$ cat src/rtl/pic_controller.sv
// Programmable 8-line interrupt controller: latches requests, applies mask and
// in-service nesting, drives INT and returns a vector on intack.
module pic_controller #(
  parameter logic [7:0]  EDGE_MODE    = 8'hFF,
  parameter logic [15:0] SPURIOUS_VEC = 16'h0007
) (
  input  logic        clk,
  input  logic        rst,
  input  logic [7:0]  irq,
  input  logic        intack,
  output logic        INT,
  output logic [15:0] vector,
  input  logic [1:0]  reg_sel,
  input  logic        reg_wt,
  input  logic [15:0] reg_wdata,
  output logic [15:0] reg_rdata
);

  localparam logic [1:0] SEL_MASK = 2'd0;
  localparam logic [1:0] SEL_PEND = 2'd1;
  localparam logic [1:0] SEL_ISR  = 2'd2;
  localparam logic [1:0] SEL_CMD  = 2'd3;

  // Isolates the lowest set bit (highest priority) as a one-hot value.
  function automatic logic [7:0] lowest_bit(input logic [7:0] v);
    return v & (~v + 8'd1);
  endfunction

  function automatic logic [2:0] lowest_idx(input logic [7:0] v);
    logic [2:0] idx;
    idx = 3'd0;
    for (int i = 7; i >= 0; i--) begin
      if (v[i]) begin
        idx = i[2:0];
      end
    end
    return idx;
  endfunction

  logic [7:0]  mask_q, mask_d;
  logic [7:0]  pend_q, pend_d;
  logic [7:0]  isr_q, isr_d;
  logic [7:0]  irq_q;
  logic        ack_q;
  logic [15:0] vec_q, vec_d;

  logic [7:0]  pend_eff_s;
  logic [7:0]  allow_s;
  logic [7:0]  elig_s;
  logic        any_elig_s;
  logic [2:0]  win_s;
  logic        ack_fire_s;
  logic [15:0] live_vec_s;
  logic [7:0]  ack_set_s;
  logic [7:0]  pend_clr_s;
  logic [7:0]  eoi_clr_s;
  logic        unused_wdata_s;

  assign unused_wdata_s = ^reg_wdata[15:11];

  // Eligibility, winner selection and acknowledge detection.
  always_comb begin
    pend_eff_s = (pend_q & EDGE_MODE) | (irq & ~EDGE_MODE);
    // lowest_bit(isr)-1 masks indices below the in-service level; wraps to all-ones when isr=0
    allow_s    = lowest_bit(isr_q) - 8'd1;
    elig_s     = pend_eff_s & ~mask_q & allow_s;
    any_elig_s = |elig_s;
    win_s      = lowest_idx(elig_s);
    ack_fire_s = intack & ~ack_q;
    if (any_elig_s) begin
      live_vec_s = {13'd0, win_s};
    end else begin
      live_vec_s = SPURIOUS_VEC;
    end
    if (ack_fire_s && any_elig_s) begin
      ack_set_s = lowest_bit(elig_s);
    end else begin
      ack_set_s = 8'd0;
    end
  end

  // Next-state for mask, pending, in-service and captured vector.
  always_comb begin
    mask_d     = mask_q;
    pend_clr_s = ack_set_s;
    eoi_clr_s  = 8'd0;
    if (reg_wt) begin
      case (reg_sel)
        SEL_MASK: mask_d = reg_wdata[7:0];
        SEL_PEND: pend_clr_s = ack_set_s | reg_wdata[7:0];
        SEL_ISR:  mask_d = mask_q;
        SEL_CMD: begin
          if (reg_wdata[1]) begin
            eoi_clr_s = 8'd1 << reg_wdata[10:8];
          end else if (reg_wdata[0]) begin
            eoi_clr_s = lowest_bit(isr_q);
          end else begin
            eoi_clr_s = 8'd0;
          end
        end
        default: mask_d = mask_q;
      endcase
    end else begin
      mask_d = mask_q;
    end
    // A fresh rising edge beats a same-cycle clear
    pend_d = ((pend_q & ~pend_clr_s) | (irq & ~irq_q)) & EDGE_MODE;
    isr_d  = (isr_q & ~eoi_clr_s) | ack_set_s;
    if (ack_fire_s) begin
      vec_d = live_vec_s;
    end else begin
      vec_d = vec_q;
    end
  end

  // State registers with synchronous reset.
  always_ff @(posedge clk) begin
    if (rst) begin
      mask_q <= 8'hFF;
      pend_q <= 8'h00;
      isr_q  <= 8'h00;
      irq_q  <= 8'h00;
      ack_q  <= 1'b0;
      vec_q  <= SPURIOUS_VEC;
    end else begin
      mask_q <= mask_d;
      pend_q <= pend_d;
      isr_q  <= isr_d;
      irq_q  <= irq;
      ack_q  <= intack;
      vec_q  <= vec_d;
    end
  end

  // CPU-facing outputs and register read mux.
  always_comb begin
    INT = any_elig_s;
    if (ack_fire_s) begin
      vector = live_vec_s;
    end else begin
      vector = vec_q;
    end
    case (reg_sel)
      SEL_MASK: reg_rdata = {8'd0, mask_q};
      SEL_PEND: reg_rdata = {8'd0, pend_eff_s};
      SEL_ISR:  reg_rdata = {8'd0, isr_q};
      SEL_CMD:  reg_rdata = {12'd0, any_elig_s, win_s};
      default:  reg_rdata = 16'd0;
    endcase
  end

endmodule

$ cat config.mk
export PLATFORM = asap7
export DESIGN_NAME = pic_controller
export DESIGN_NICKNAME = d
export VERILOG_FILES = /design/src/rtl/pic_controller.sv
export SDC_FILE = /design/constraint.sdc
export NUM_CORES = 1
export LEC_CHECK = 0
export BUFFER_PORTS_ARGS = -buffer_cell BUFx2_ASAP7_75t_R
export CAP_MARGIN = 10
export CORE_AREA = 1 1 9.2 9.4
export CORNER = BC
export DETAILED_ROUTE_END_ITERATION = 16
export DIE_AREA = 0 0 10.2 10.4
export PLACE_DENSITY = 0.92
export RECOVER_POWER = 100
export SETUP_SLACK_MARGIN = 10.0
export SLEW_MARGIN = 20
export SYNTH_ARGS = -nofsm -noshare
export SYNTH_HDL_FRONTEND = slang
export SYNTH_SLANG_ARGS = --single-unit
$ cat constraint.sdc
# times in ps, capacitances in fF
create_clock -name clk -period 650 [get_ports clk]
set_input_delay 130 -clock clk [delete_from_list [all_inputs] [get_ports clk]]
set_output_delay 130 -clock clk [all_outputs]
set_load 1 [all_outputs]
# Word-level counts from Yosys, hierarchy flattened
# Index checks and enable logic that the tools add are counted.
# classes
add_sub_neg,3
eq_ne,3
shift,1
n_mux,18
bitwise,18
n_reduce_logical,4
# ops
operator,count
one-hot mux 16 bit (4 select lines),1
bitwise AND 8 bit,7
two-way mux 8 bit,7
NOT 8 bit,6
two-way mux 3 bit,9
bitwise OR 8 bit,3
"adder 8 x 1 -> 8 bit, second input constant",2
two-way mux 16 bit,1
OR reduction 8 bit,1
"<< shifter 1 x 3 -> 8 bit, first input constant",1
"subtractor 8 x 1 -> 8 bit, second input constant",1
"== test 2 bit, second input constant",2
"== test 2 x 1 -> 1 bit, second input constant",1
logical NOT 2 bit,1
AND reduction 2 bit,1
bitwise AND 1 bit,1
logical AND 1 bit,1
NOT 1 bit,1
# word_totals
reg_bits,49
in_bits,30

# Depth between registers and ports, before layout
# Gate-level depths: netlist of run 1.
# depth
word_depth,15
depth_mapped,8
depth_no_buf,6

# Worst setup path before layout of run 1
# No wires, ideal clock.
# synth_timing
path_type,input-to-output
start,in reg_sel[1]
end,out reg_rdata[4]
t_arrival_ps,219.0
required_ps,520.0
setup_slack_ps,301.0
path_stages,5
n_path_buf,2
cell_sequence,BUFx2 INVx1 BUFx2 NAND2x1 OAI22x1
# synth_between
elab_chain_len,2
# synth_rtl
element,line_no,text
"start, declared",13,"input logic [1:0] reg_sel,"
"== test 2 bit, or another cell as far along",143,case (reg_sel)
one-hot mux 16 bit (4 select lines) *,143,
"end, declared",16,output logic [15:0] reg_rdata
# Mark *: on every way between the ends. The rest lies on a longest branch, timed or not. The select of a mux whose other input is x is not followed.

# Final worst setup path of run 1
# layout_timing
start,in reg_sel[1]
end,out reg_rdata[2]
# The elaborated chain is that of the path after synthesis.

==> impl_metrics.py, run 1 <==
metrics = {
    "worst_setup_path": {
        "critical_path.endpoint_type": "output pin",
        "crit_start": "reg_sel[1]",
        "reg2reg_from": "isr_q[0]",
        "r2r_end": "isr_q[5]",
        "reg2regPathDepth": 6,
        "cp_data_required_time_ps": 520,
        "worst-path-max-fanout": 17,
        "critPathLaunchType": "input pin",
        "reg2reg_slack_ps": 401,
        "worstPathArrival_ps": 270,
        "crit_type": "in -> out",
    },
    "layout": {
        "syn_to_final_growth_pct": 11.4,
        "utilization_pct": 65.3,
        "drive_gt1_share_pct": 31.1,
        "antenna_cells": 0,
        "nNetsFinal": 389,
        "regArea_um2": 14.3,
        "stdcell_area_um2": 43.1,
        "fillers": 333,
        "multi_input_area_um2": 20.6,
    },
    "placement": {
        "routabilityCongestion": 0.596,
        "dp.final_hpwl_um": 551,
        "port_buffers": 49,
        "dpl-instance-area_um2": 42.3,
    },
    "pwr": {
        "cellPowerDensity_mw_per_mm2": 5200,
        "power_switching_uw": 62.5,
        "power_uw": 224,
        "p_sw_share_pct": 27.9,
        "seqPwrFrac_pct": 54.4,
        "p_int_uw": 162,
        "combPwrFrac_pct": 17.1,
        "clockPowerShare_pct": 28.5,
        "leakage_nw": 26.0,
        "ir_drop_v": 0.00125,
    },
    "min_path": {
        "hp-start": "irq_q[1]",
        "worstHoldEndpoint": "pend_eff_s[1]",
        "holdPathStages": 1,
        "hold_class": "reg -> reg",
    },
    "route": {
        "wirelength_um": 729,
        "drcViolationCount": 0,
        "wl_m4_um": 85,
        "wl_per_cell_um": 1.74,
        "drt_iter0_markers": 85,
        "viasPerCell": 6.95,
        "firstDrtPassIters": 3,
        "wl_m3_um": 325,
        "ant_nets": 0,
        "vias": 2919,
        "wl_m2_um": 271,
    },
    "synth": {
        "yosysMostFrequentCell": "DFFHQNx1",
        "ys_warn_count": 1,
        "syn_inst": 322,
        "synth_cell_type_count": 28,
        "seq_area_frac_synth_pct": 36.9,
        "synth_top_area_share_pct": 36.9,
        "avgSynthCellArea_um2": 0.120,
        "yosys-top-cells-area": "DFFHQNx1 37%, AO21x1 6.3%, AND2x2 5.9%, OR3x1 5.0%, NOR2x1 4.7%",
        "synthTopCellsByCount": "49 x DFFHQNx1, 41 x INVx1, 28 x AO21x1",
        "synth_ff_type": "DFFHQNx1",
        "synth_top_area_cell": "DFFHQNx1",
        "async_flop_share_pct": 0,
        "ys_seq_elements": 49,
        "syn-cell-area_um2": 38.7,
    },
    "clock_network": {
        "cts_tree": "built",
        "cts_buffer_depth": 2,
        "postCtsSetupRepairBufs": 0,
        "ctsHoldBuffers": 0,
        "cts_buffers": 5,
        "htreeDepth": 2,
        "clk_pin_slew_ps": 34,
        "clock_latency_ps": 43,
        "cts_root_buf": "BUFx2",
        "ctsResizeCount": 0,
        "clock-sinks": 49,
    },
    "die": {
        "initial_core_util_pct": 58.7,
        "coreArea_um2": 66.0,
        "row_count": 30,
        "die_y_um": 10.4,
        "die_w_um": 10.2,
        "die_area_um2": 106,
        "io_pins": 63,
    },
    "timing": {
        "worst_pin_slew_ps": 133,
        "rsz0062_at_grt": "no",
        "final-hold-violation-count": 0,
        "period_needed_ps": 400,
        "final.setup_skew_ps": 5.07,
        "slew_headroom_pct": 58.6,
        "setup_viol": 0,
        "period_share_pct": 61.5,
        "fmax_ghz": 2.50,
        "timing.setup.tns_ps": 0,
        "maxSlewViolCount": 0,
    },
    "global_route": {
        "grt_pass1_wl_um": 1170,
        "first_global_vias": 2600,
        "grt_max_degree": 42,
        "gr-usage-all-layers_pct": 8.51,
        "grt_overflow": 0,
    },
    "run": {
        "maxCapViolations": 0,
    },
    "run_status": {
        "status": "completed",
    },
}
==> state kept, by name, summed over array words and instances (netlist names) <==
name and flops:
isr_q 8, vec_q 16, pend_eff_s 8, ack_q 1
irq_q 8, mask_q 8
==> layout by cell type, fill, tap and decap left out, drive strengths merged <==
| cell | Yosys | final |
|---|---|---|
| AO22 | 1 | 1 |
| OA211 | 1 | 1 |
| TIELO | 1 | 8 |
| OA21 | 10 | 10 |
| OR2 | 11 | 11 |
| AO32 | 11 | 11 |
| OR4 | 5 | 5 |
| BUF | 26 | 56 |
| AND2 | 27 | 27 |
| DFFHQN | 49 | 49 |
| OA33 | 1 | 1 |
| INV | 41 | 42 |
| OR3 | 22 | 22 |
| OAI22 | 6 | 6 |
| AND4 | 7 | 7 |
| AO221 | 1 | 1 |
| OAI21 | 1 | 1 |
| AOI21 | 8 | 8 |
| AO33 | 4 | 4 |
| AND3 | 12 | 12 |
| NOR2 | 21 | 21 |
| AO21 | 28 | 28 |
| AOI211 | 8 | 8 |
| OR5 | 2 | 2 |
| NAND2 | 17 | 17 |
| AO31 | 1 | 1 |
==> metal layers <==
layer	vias to the layer above	track usage [%]	part of all wire, %
M1	1164	-	-
M2	1477	20.1	37
M3	234	15.1	45
M4	44	2.40	12
M5	0	4.43	6.3
M6	0	0	0
M7	-	0	0
==> worst max path at each step <==
stage / cells past startpoint / end / slack, ps
finish: 6 / reg_rdata[2] / 250
detailed placement: 6 / reg_rdata[2] / 252
global route: 6 / reg_rdata[2] / 244
CTS: 6 / reg_rdata[2] / 251
floorplan: 5 / reg_rdata[4] / 301
global placement: 6 / reg_rdata[2] / 252
==> stage by stage <==
step,setup WS (ps),std cells,hold slack [ps]
floorplan,301,329,37.3
global placement,252,412,37.4
detailed placement,252,412,38.0
CTS,251,420,39.2
global route,244,420,40.0
finish,250,420,39.0
==> cell type report <==
class	instances	area share [%]
Inverter	41	4.16
Tie cell	8	0.811
Multi-Input combinational cell	205	47.7
Tap cell	60	4.06
Timing Repair Buffer	49	8.28
Clock inverter	1	0.237
Sequential cell	49	33.1
Clock buffer	7	1.66
==> critical path, stage by stage <==
cell and delay, ps:
BUFx2 29, INVx1 38, OR3x1 32, OAI22x1 11, AO21x1 15, BUFx2 13
==> kinds of logic (layout without fill, tap and decap cells) <==
kind of cell,Yosys count,in the layout,share of synthesized area [%]
compound gates,81,81,24.4
buf+inv,67,98,9.90
flops,49,49,36.9
other cells,1,8,0.113
simple gates,124,124,28.8
==> power by group through the flow <==
stage          clock [mW]  sequential (mW)  combinational, mW
6_report           0.0639            0.122             0.0384
5_1_grt            0.0675            0.122             0.0402
2_1_floorplan           0            0.125             0.0313
4_1_cts            0.0643            0.122             0.0384
3_5_place_dp            0            0.126             0.0382
3_3_place_gp            0            0.126             0.0378
(Power assumes the default switching activity.)
==> run 2, diff against run 1 <==
--- a/config.mk
+++ b/config.mk
@@ -7,11 +7,11 @@
 export LEC_CHECK = 0
 export BUFFER_PORTS_ARGS = -buffer_cell BUFx2_ASAP7_75t_R
 export CAP_MARGIN = 10
-export CORE_AREA = 1 1 9.2 9.4
+export CORE_AREA = 1 1 10 10.2
 export CORNER = BC
 export DETAILED_ROUTE_END_ITERATION = 16
-export DIE_AREA = 0 0 10.2 10.4
-export PLACE_DENSITY = 0.92
+export DIE_AREA = 0 0 11 11.2
+export PLACE_DENSITY = 0.83
 export RECOVER_POWER = 100
 export SETUP_SLACK_MARGIN = 10.0
 export SLEW_MARGIN = 20
==> constraint.sdc (replaced) <==
# times in ps, capacitances in fF
create_clock -name clk -period 340 [get_ports clk]
set_input_delay 68 -clock clk [delete_from_list [all_inputs] [get_ports clk]]
set_output_delay 68 -clock clk [all_outputs]
set_load 1 [all_outputs]
==> run 2 against run 1 <==
Sequential share of layout area down 0.32 points. Non-clock buffer count up 3. First-iteration DRC count down 12%. Via count up 0.82%. Flip-flop and latch count unchanged. Global-route usage down 1.1 points. Worst setup slack worse by 230 ps.
==> impl_metrics.py, run 2 (synthesis gave the netlist of run 1 again) <==
metrics = {
    "clock_network": {
        "clock_latency_ps": 42,
        "cts_root_buf": "BUFx2",
        "htreeDepth": 2,
        "clk_pin_slew_ps": 31,
        "ctsResizeCount": 0,
        "ctsHoldBuffers": 0,
        "clock-sinks": 49,
        "cts_buffer_depth": 2,
        "cts_tree": "built",
        "cts_buffers": 5,
        "postCtsSetupRepairBufs": 0,
    },
    "worst_setup_path": {
        "worst-path-max-fanout": 10,
        "max_stage_delay_ps": 62,
        "path_buf_inv": 1,
        "critPathLaunchType": "register",
        "cp_data_required_time_ps": 272,
        "critical_path.endpoint_type": "output pin",
        "r2r_end": "isr_q[5]",
        "reg2reg_slack_ps": 105,
        "reg2reg_from": "isr_q[0]",
        "worstPathArrival_ps": 253,
        "crit_type": "reg -> out",
        "reg2regPathDepth": 6,
        "worstPathCellList": "AND2x2, AO33x2, OR3x1, AO21x1, AO221x1, OAI21x1, BUFx2",
        "cp_slowest_cell": "DFFHQNx2",
        "cp_top_family": "compound AO/OA/AOI/OAI gates",
    },
    "layout": {
        "fin_cells": 428,
        "antenna_cells": 0,
        "drive_gt1_share_pct": 31.8,
        "nNetsFinal": 392,
        "top_register": "vec_q",
        "largest_reg_flops": 16,
        "fillers": 437,
        "final_cell_mix": "56 x BUFx2, 48 x DFFHQNx1, 41 x INVx1",
        "mostFrequentLayoutCell": "BUFx2",
        "stdcell_area_um2": 43.6,
        "syn_to_final_growth_pct": 12.6,
    },
    "timing": {
        "setup_viol": 0,
        "final.setup_skew_ps": 3.69,
        "fmax_ghz": 3.12,
        "maxSlewViolCount": 0,
        "final-hold-violation-count": 0,
        "slew_headroom_pct": 67.3,
        "timing.setup.tns_ps": 0,
        "worst_pin_slew_ps": 105,
        "rsz0062_at_grt": "no",
        "period_needed_ps": 321,
        "period_share_pct": 94.3,
    },
    "global_route": {
        "gr-usage-all-layers_pct": 7.37,
        "grt_pass1_wl_um": 1200,
        "grt_overflow": 0,
        "grt_max_degree": 25,
        "first_global_vias": 2746,
    },
    "pwr": {
        "p_int_uw": 326,
        "p_sw_share_pct": 26.5,
        "ir_drop_v": 0.00289,
        "power_switching_uw": 117,
        "power_uw": 443,
        "seqPwrFrac_pct": 52.6,
        "combPwrFrac_pct": 16.8,
        "cellPowerDensity_mw_per_mm2": 10200,
        "leakage_nw": 26.2,
        "clockPowerShare_pct": 30.6,
    },
    "route": {
        "wirelength_um": 751,
        "viasPerCell": 6.88,
        "wl_per_cell_um": 1.75,
        "firstDrtPassIters": 4,
        "vias": 2943,
        "wl_m2_um": 291,
        "ant_nets": 0,
        "wl_m4_um": 84,
        "drcViolationCount": 0,
        "drt_iter0_markers": 75,
        "wl_m3_um": 341,
    },
    "placement": {
        "dpl-instance-area_um2": 42.8,
        "routabilityCongestion": 0.555,
        "port_buffers": 49,
        "dp.final_hpwl_um": 573,
        "dp_cells": 421,
    },
    "die": {
        "die_y_um": 11.2,
        "io_pins": 63,
        "coreArea_um2": 79.9,
        "initial_core_util_pct": 48.5,
        "row_count": 33,
        "die_w_um": 11,
        "die_area_um2": 123,
    },
    "run_status": {
        "status": "completed",
    },
    "min_path": {
        "worstHoldEndpoint": "pend_eff_s[7]",
        "hold_class": "reg -> reg",
        "holdPathStages": 1,
        "hp-start": "irq_q[7]",
    },
    "run": {
        "maxCapViolations": 0,
    },
}
==> run 2: worst max-delay path by stage <==
stage | cells after the start | slack (ps) | to | startpoint
floorplan | 7 | 92 | vector[0] | isr_q[0]
global placement | 7 | 63 | reg_rdata[0] | isr_q[0]
detailed placement | 7 | 63 | reg_rdata[1] | isr_q[0]
CTS | 7 | 13 | reg_rdata[1] | isr_q[0]
global route | 7 | 13 | reg_rdata[1] | isr_q[0]
finish | 7 | 19 | reg_rdata[1] | isr_q[0]
==> run 2: power groups by stage <==
stage | combinational [mW] | clock [mW] | sequential (mW)
finish | 0.0744 | 0.136 | 0.233
global route | 0.0779 | 0.143 | 0.234
CTS | 0.0746 | 0.137 | 0.233
detailed placement | 0.0743 | 0 | 0.241
global placement | 0.0735 | 0 | 0.241
floorplan | 0.0598 | 0 | 0.239
==> run 2: metal layers <==
metal	share of wire, %	vias to the layer above	GRT usage, %
M4	11	34	2.66
M1	-	1169	-
M2	39	1550	16.3
M6	0	0	0
M7	0	-	0
M3	45	190	14.4
M5	4.4	0	2.47
==> run 2: area by class of cell <==
class,instances,area (um2),share of cell area (%)
timing repair buffer,52,3.81,8.73
sequential,49,14.3,32.8
tie,8,0.350,0.802
clock buffer,7,0.919,2.11
tap,66,1.92,4.41
multi-input combinational,205,20.5,47.0
inverter,41,1.79,4.11
==> run 2: stage by stage <==
step / util, % / hold slack [ps] / setup slack, ps
final: 54.6 / 36.4 / 19.3
after global routing: 54.6 / 34.2 / 13.2
after CTS: 54.7 / 36.5 / 13.4
after detailed placement: 53.5 / 37.9 / 63.3
after global placement: 53.5 / 37.4 / 63.2
after floorplan: - / 37.3 / 92.4
==> run 3, diff against run 2 <==
--- a/config.mk
+++ b/config.mk
@@ -7,11 +7,11 @@
 export LEC_CHECK = 0
 export BUFFER_PORTS_ARGS = -buffer_cell BUFx2_ASAP7_75t_R
 export CAP_MARGIN = 10
-export CORE_AREA = 1 1 10 10.2
+export CORE_AREA = 1 1 10.9 11.1
 export CORNER = BC
 export DETAILED_ROUTE_END_ITERATION = 16
-export DIE_AREA = 0 0 11 11.2
-export PLACE_DENSITY = 0.83
+export DIE_AREA = 0 0 11.9 12.1
+export PLACE_DENSITY = 0.72
 export RECOVER_POWER = 100
 export SETUP_SLACK_MARGIN = 10.0
 export SLEW_MARGIN = 20
==> run 3 against run 2 <==
Wire length grew 1.6%. Sequential power barely moved. Global-route usage down 0.90 points. Non-clock buffer count stayed put. Final cell count is 2.1% higher. Utilization shrank 9.8 points. Fmax hardly changed. Critical path depth did not move. Clock power fell by 12%. Sequential share of layout area shrank 0.29 points. Critical endpoint is now vector[0].
==> impl_metrics.py, run 3 (synthesis gave the netlist of run 1 again) <==
metrics = {
    "timing": {
        "period_needed_ps": 321,
        "setup_viol": 0,
        "worst_pin_slew_ps": 103,
        "final.setup_skew_ps": 4.37,
        "period_share_pct": 94.3,
        "fmax_ghz": 3.12,
        "slew_headroom_pct": 67.9,
        "rsz0062_at_grt": "no",
        "whs_ps": 34.6,
        "timing.setup.tns_ps": 0,
        "maxSlewViolCount": 0,
        "final-hold-violation-count": 0,
    },
    "worst_setup_path": {
        "crit_type": "reg -> out",
        "worst-path-max-fanout": 6,
        "critPathCapture": "vector[0]",
        "reg2reg_slack_ps": 109,
        "reg2regPathDepth": 6,
        "cp_data_required_time_ps": 272,
        "worstPathCellList": "NAND2x1, OR4x1, AO33x2, AO31x2, AND2x2, OR3x1, BUFx2",
        "max_stage_delay_ps": 56,
        "critPathLaunchType": "register",
        "crit_start": "isr_q[1]",
        "r2r_end": "isr_q[5]",
        "cp_slowest_cell": "DFFHQNx1",
        "reg2reg_from": "isr_q[1]",
        "worstPathArrival_ps": 253,
        "critical_path.endpoint_type": "output pin",
    },
    "die": {
        "initial_core_util_pct": 39.5,
        "coreArea_um2": 98.2,
        "die_y_um": 12.1,
        "die_area_um2": 144,
        "row_count": 37,
        "io_pins": 63,
        "die_w_um": 11.9,
    },
    "global_route": {
        "busiest_layer": "M2",
        "m2_usage_pct": 15.5,
        "grt_use_m3_pct": 11.8,
        "grt_pass1_wl_um": 1240,
        "grt_use_m4_pct": 2.33,
        "grt_max_degree": 26,
        "first_global_vias": 2710,
        "gr-usage-all-layers_pct": 6.47,
        "grt_overflow": 0,
    },
    "route": {
        "wl_per_cell_um": 1.75,
        "drt_iter0_markers": 69,
        "viasPerCell": 6.53,
        "drcViolationCount": 0,
        "wirelength_um": 763,
        "ant_nets": 0,
        "vias": 2854,
        "firstDrtPassIters": 4,
    },
    "run": {
        "maxCapViolations": 0,
    },
    "min_path": {
        "hold_class": "in -> reg",
    },
    "clock_network": {
        "clk_pin_slew_ps": 36,
        "cts_buffer_depth": 2,
        "ctsHoldBuffers": 0,
        "cts_root_buf": "BUFx2",
        "cts_buffers": 5,
        "clock-sinks": 49,
        "clock_latency_ps": 44,
        "htreeDepth": 2,
        "cts_tree": "built",
    },
    "pwr": {
        "p_sw_share_pct": 28.7,
        "ir_drop_v": 0.00235,
        "leakage_nw": 26.2,
        "power_switching_uw": 123,
        "combPwrFrac_pct": 17.4,
        "power_uw": 427,
        "clockPowerShare_pct": 28.2,
        "seqPwrFrac_pct": 54.5,
        "cellPowerDensity_mw_per_mm2": 9720,
        "p_int_uw": 305,
    },
    "placement": {
        "routabilityCongestion": 0.533,
        "dp.final_hpwl_um": 587,
        "dpl-instance-area_um2": 42.9,
        "port_buffers": 49,
    },
    "layout": {
        "fillers": 524,
        "nNetsFinal": 392,
        "mostFrequentLayoutCell": "BUFx2",
        "largest_reg_flops": 16,
        "drive_gt1_share_pct": 31.7,
        "stdcell_area_um2": 44.0,
        "final_cell_mix": "56 x BUFx2, 49 x DFFHQNx1, 41 x INVx1",
        "syn_to_final_growth_pct": 13.5,
        "top_register": "vec_q",
        "antenna_cells": 0,
    },
    "run_status": {
        "status": "completed",
    },
}
-- run 3: layout make-up --
type / count / area [um2] / share of cell area (%)
tie: 8 / 0.350 / 0.796
multi-input combinational: 205 / 20.6 / 46.8
tap: 74 / 2.16 / 4.91
sequential: 49 / 14.3 / 32.5
timing repair buffer: 52 / 3.81 / 8.66
clock buffer: 6 / 0.598 / 1.36
clock inverter: 2 / 0.394 / 0.896
inverter: 41 / 1.79 / 4.08
-- run 3: metal layers --
metal  vias up  routed length [um]
M5           0                  30
M1        1170                   -
M7           -                   0
M2        1471                 304
M4          30                  89
M3         183                 339
M6           0                   0
-- run 3: per-stage QoR --
stage / cells / setup slack [ps] / util [%]
floorplan: 329 / 92.4 / -
global placement: 428 / 59.0 / 43.7
detailed placement: 428 / 59.4 / 43.7
CTS: 436 / 15.4 / 44.7
global route: 437 / 9.95 / 44.8
finish: 437 / 19.5 / 44.8
-- run 3: worst min path at each step --
stage / start / end / slack, ps / cells after the start
final: irq[4] / irq_q[4] / 35 / 2
after global routing: irq[7] / irq_q[7] / 33 / 2
after CTS: irq[6] / irq_q[6] / 35 / 2
after detailed placement: irq_q[2] / pend_eff_s[2] / 38 / 1
after global placement: irq_q[0] / pend_eff_s[0] / 38 / 1
after floorplan: irq_q[0] / pend_eff_s[0] / 37 / 1
-- run 3: power by group through the flow --
stage / Combinational [mW] / Sequential [mW] / Clock, mW
after floorplan: 0.0598 / 0.239 / 0
after global placement: 0.0739 / 0.241 / 0
after detailed placement: 0.0742 / 0.241 / 0
after CTS: 0.0745 / 0.233 / 0.123
after global routing: 0.0783 / 0.233 / 0.129
final: 0.0743 / 0.233 / 0.120
-- run 3: repair_timing --
item,in CTS,in global routing
gates cloned,0,0
setup buffers,0,1
endpoints found under the setup margin,3,3
resized for setup,1,1
-- run 3: worst max-delay path: cells and delay by family (launching register included) --
family,cells,cell delay (ps)
AOI/OAI and AO/OA,2,51
buffers and inverters,1,14
DFF,1,56
and+or+nand+nor,4,87
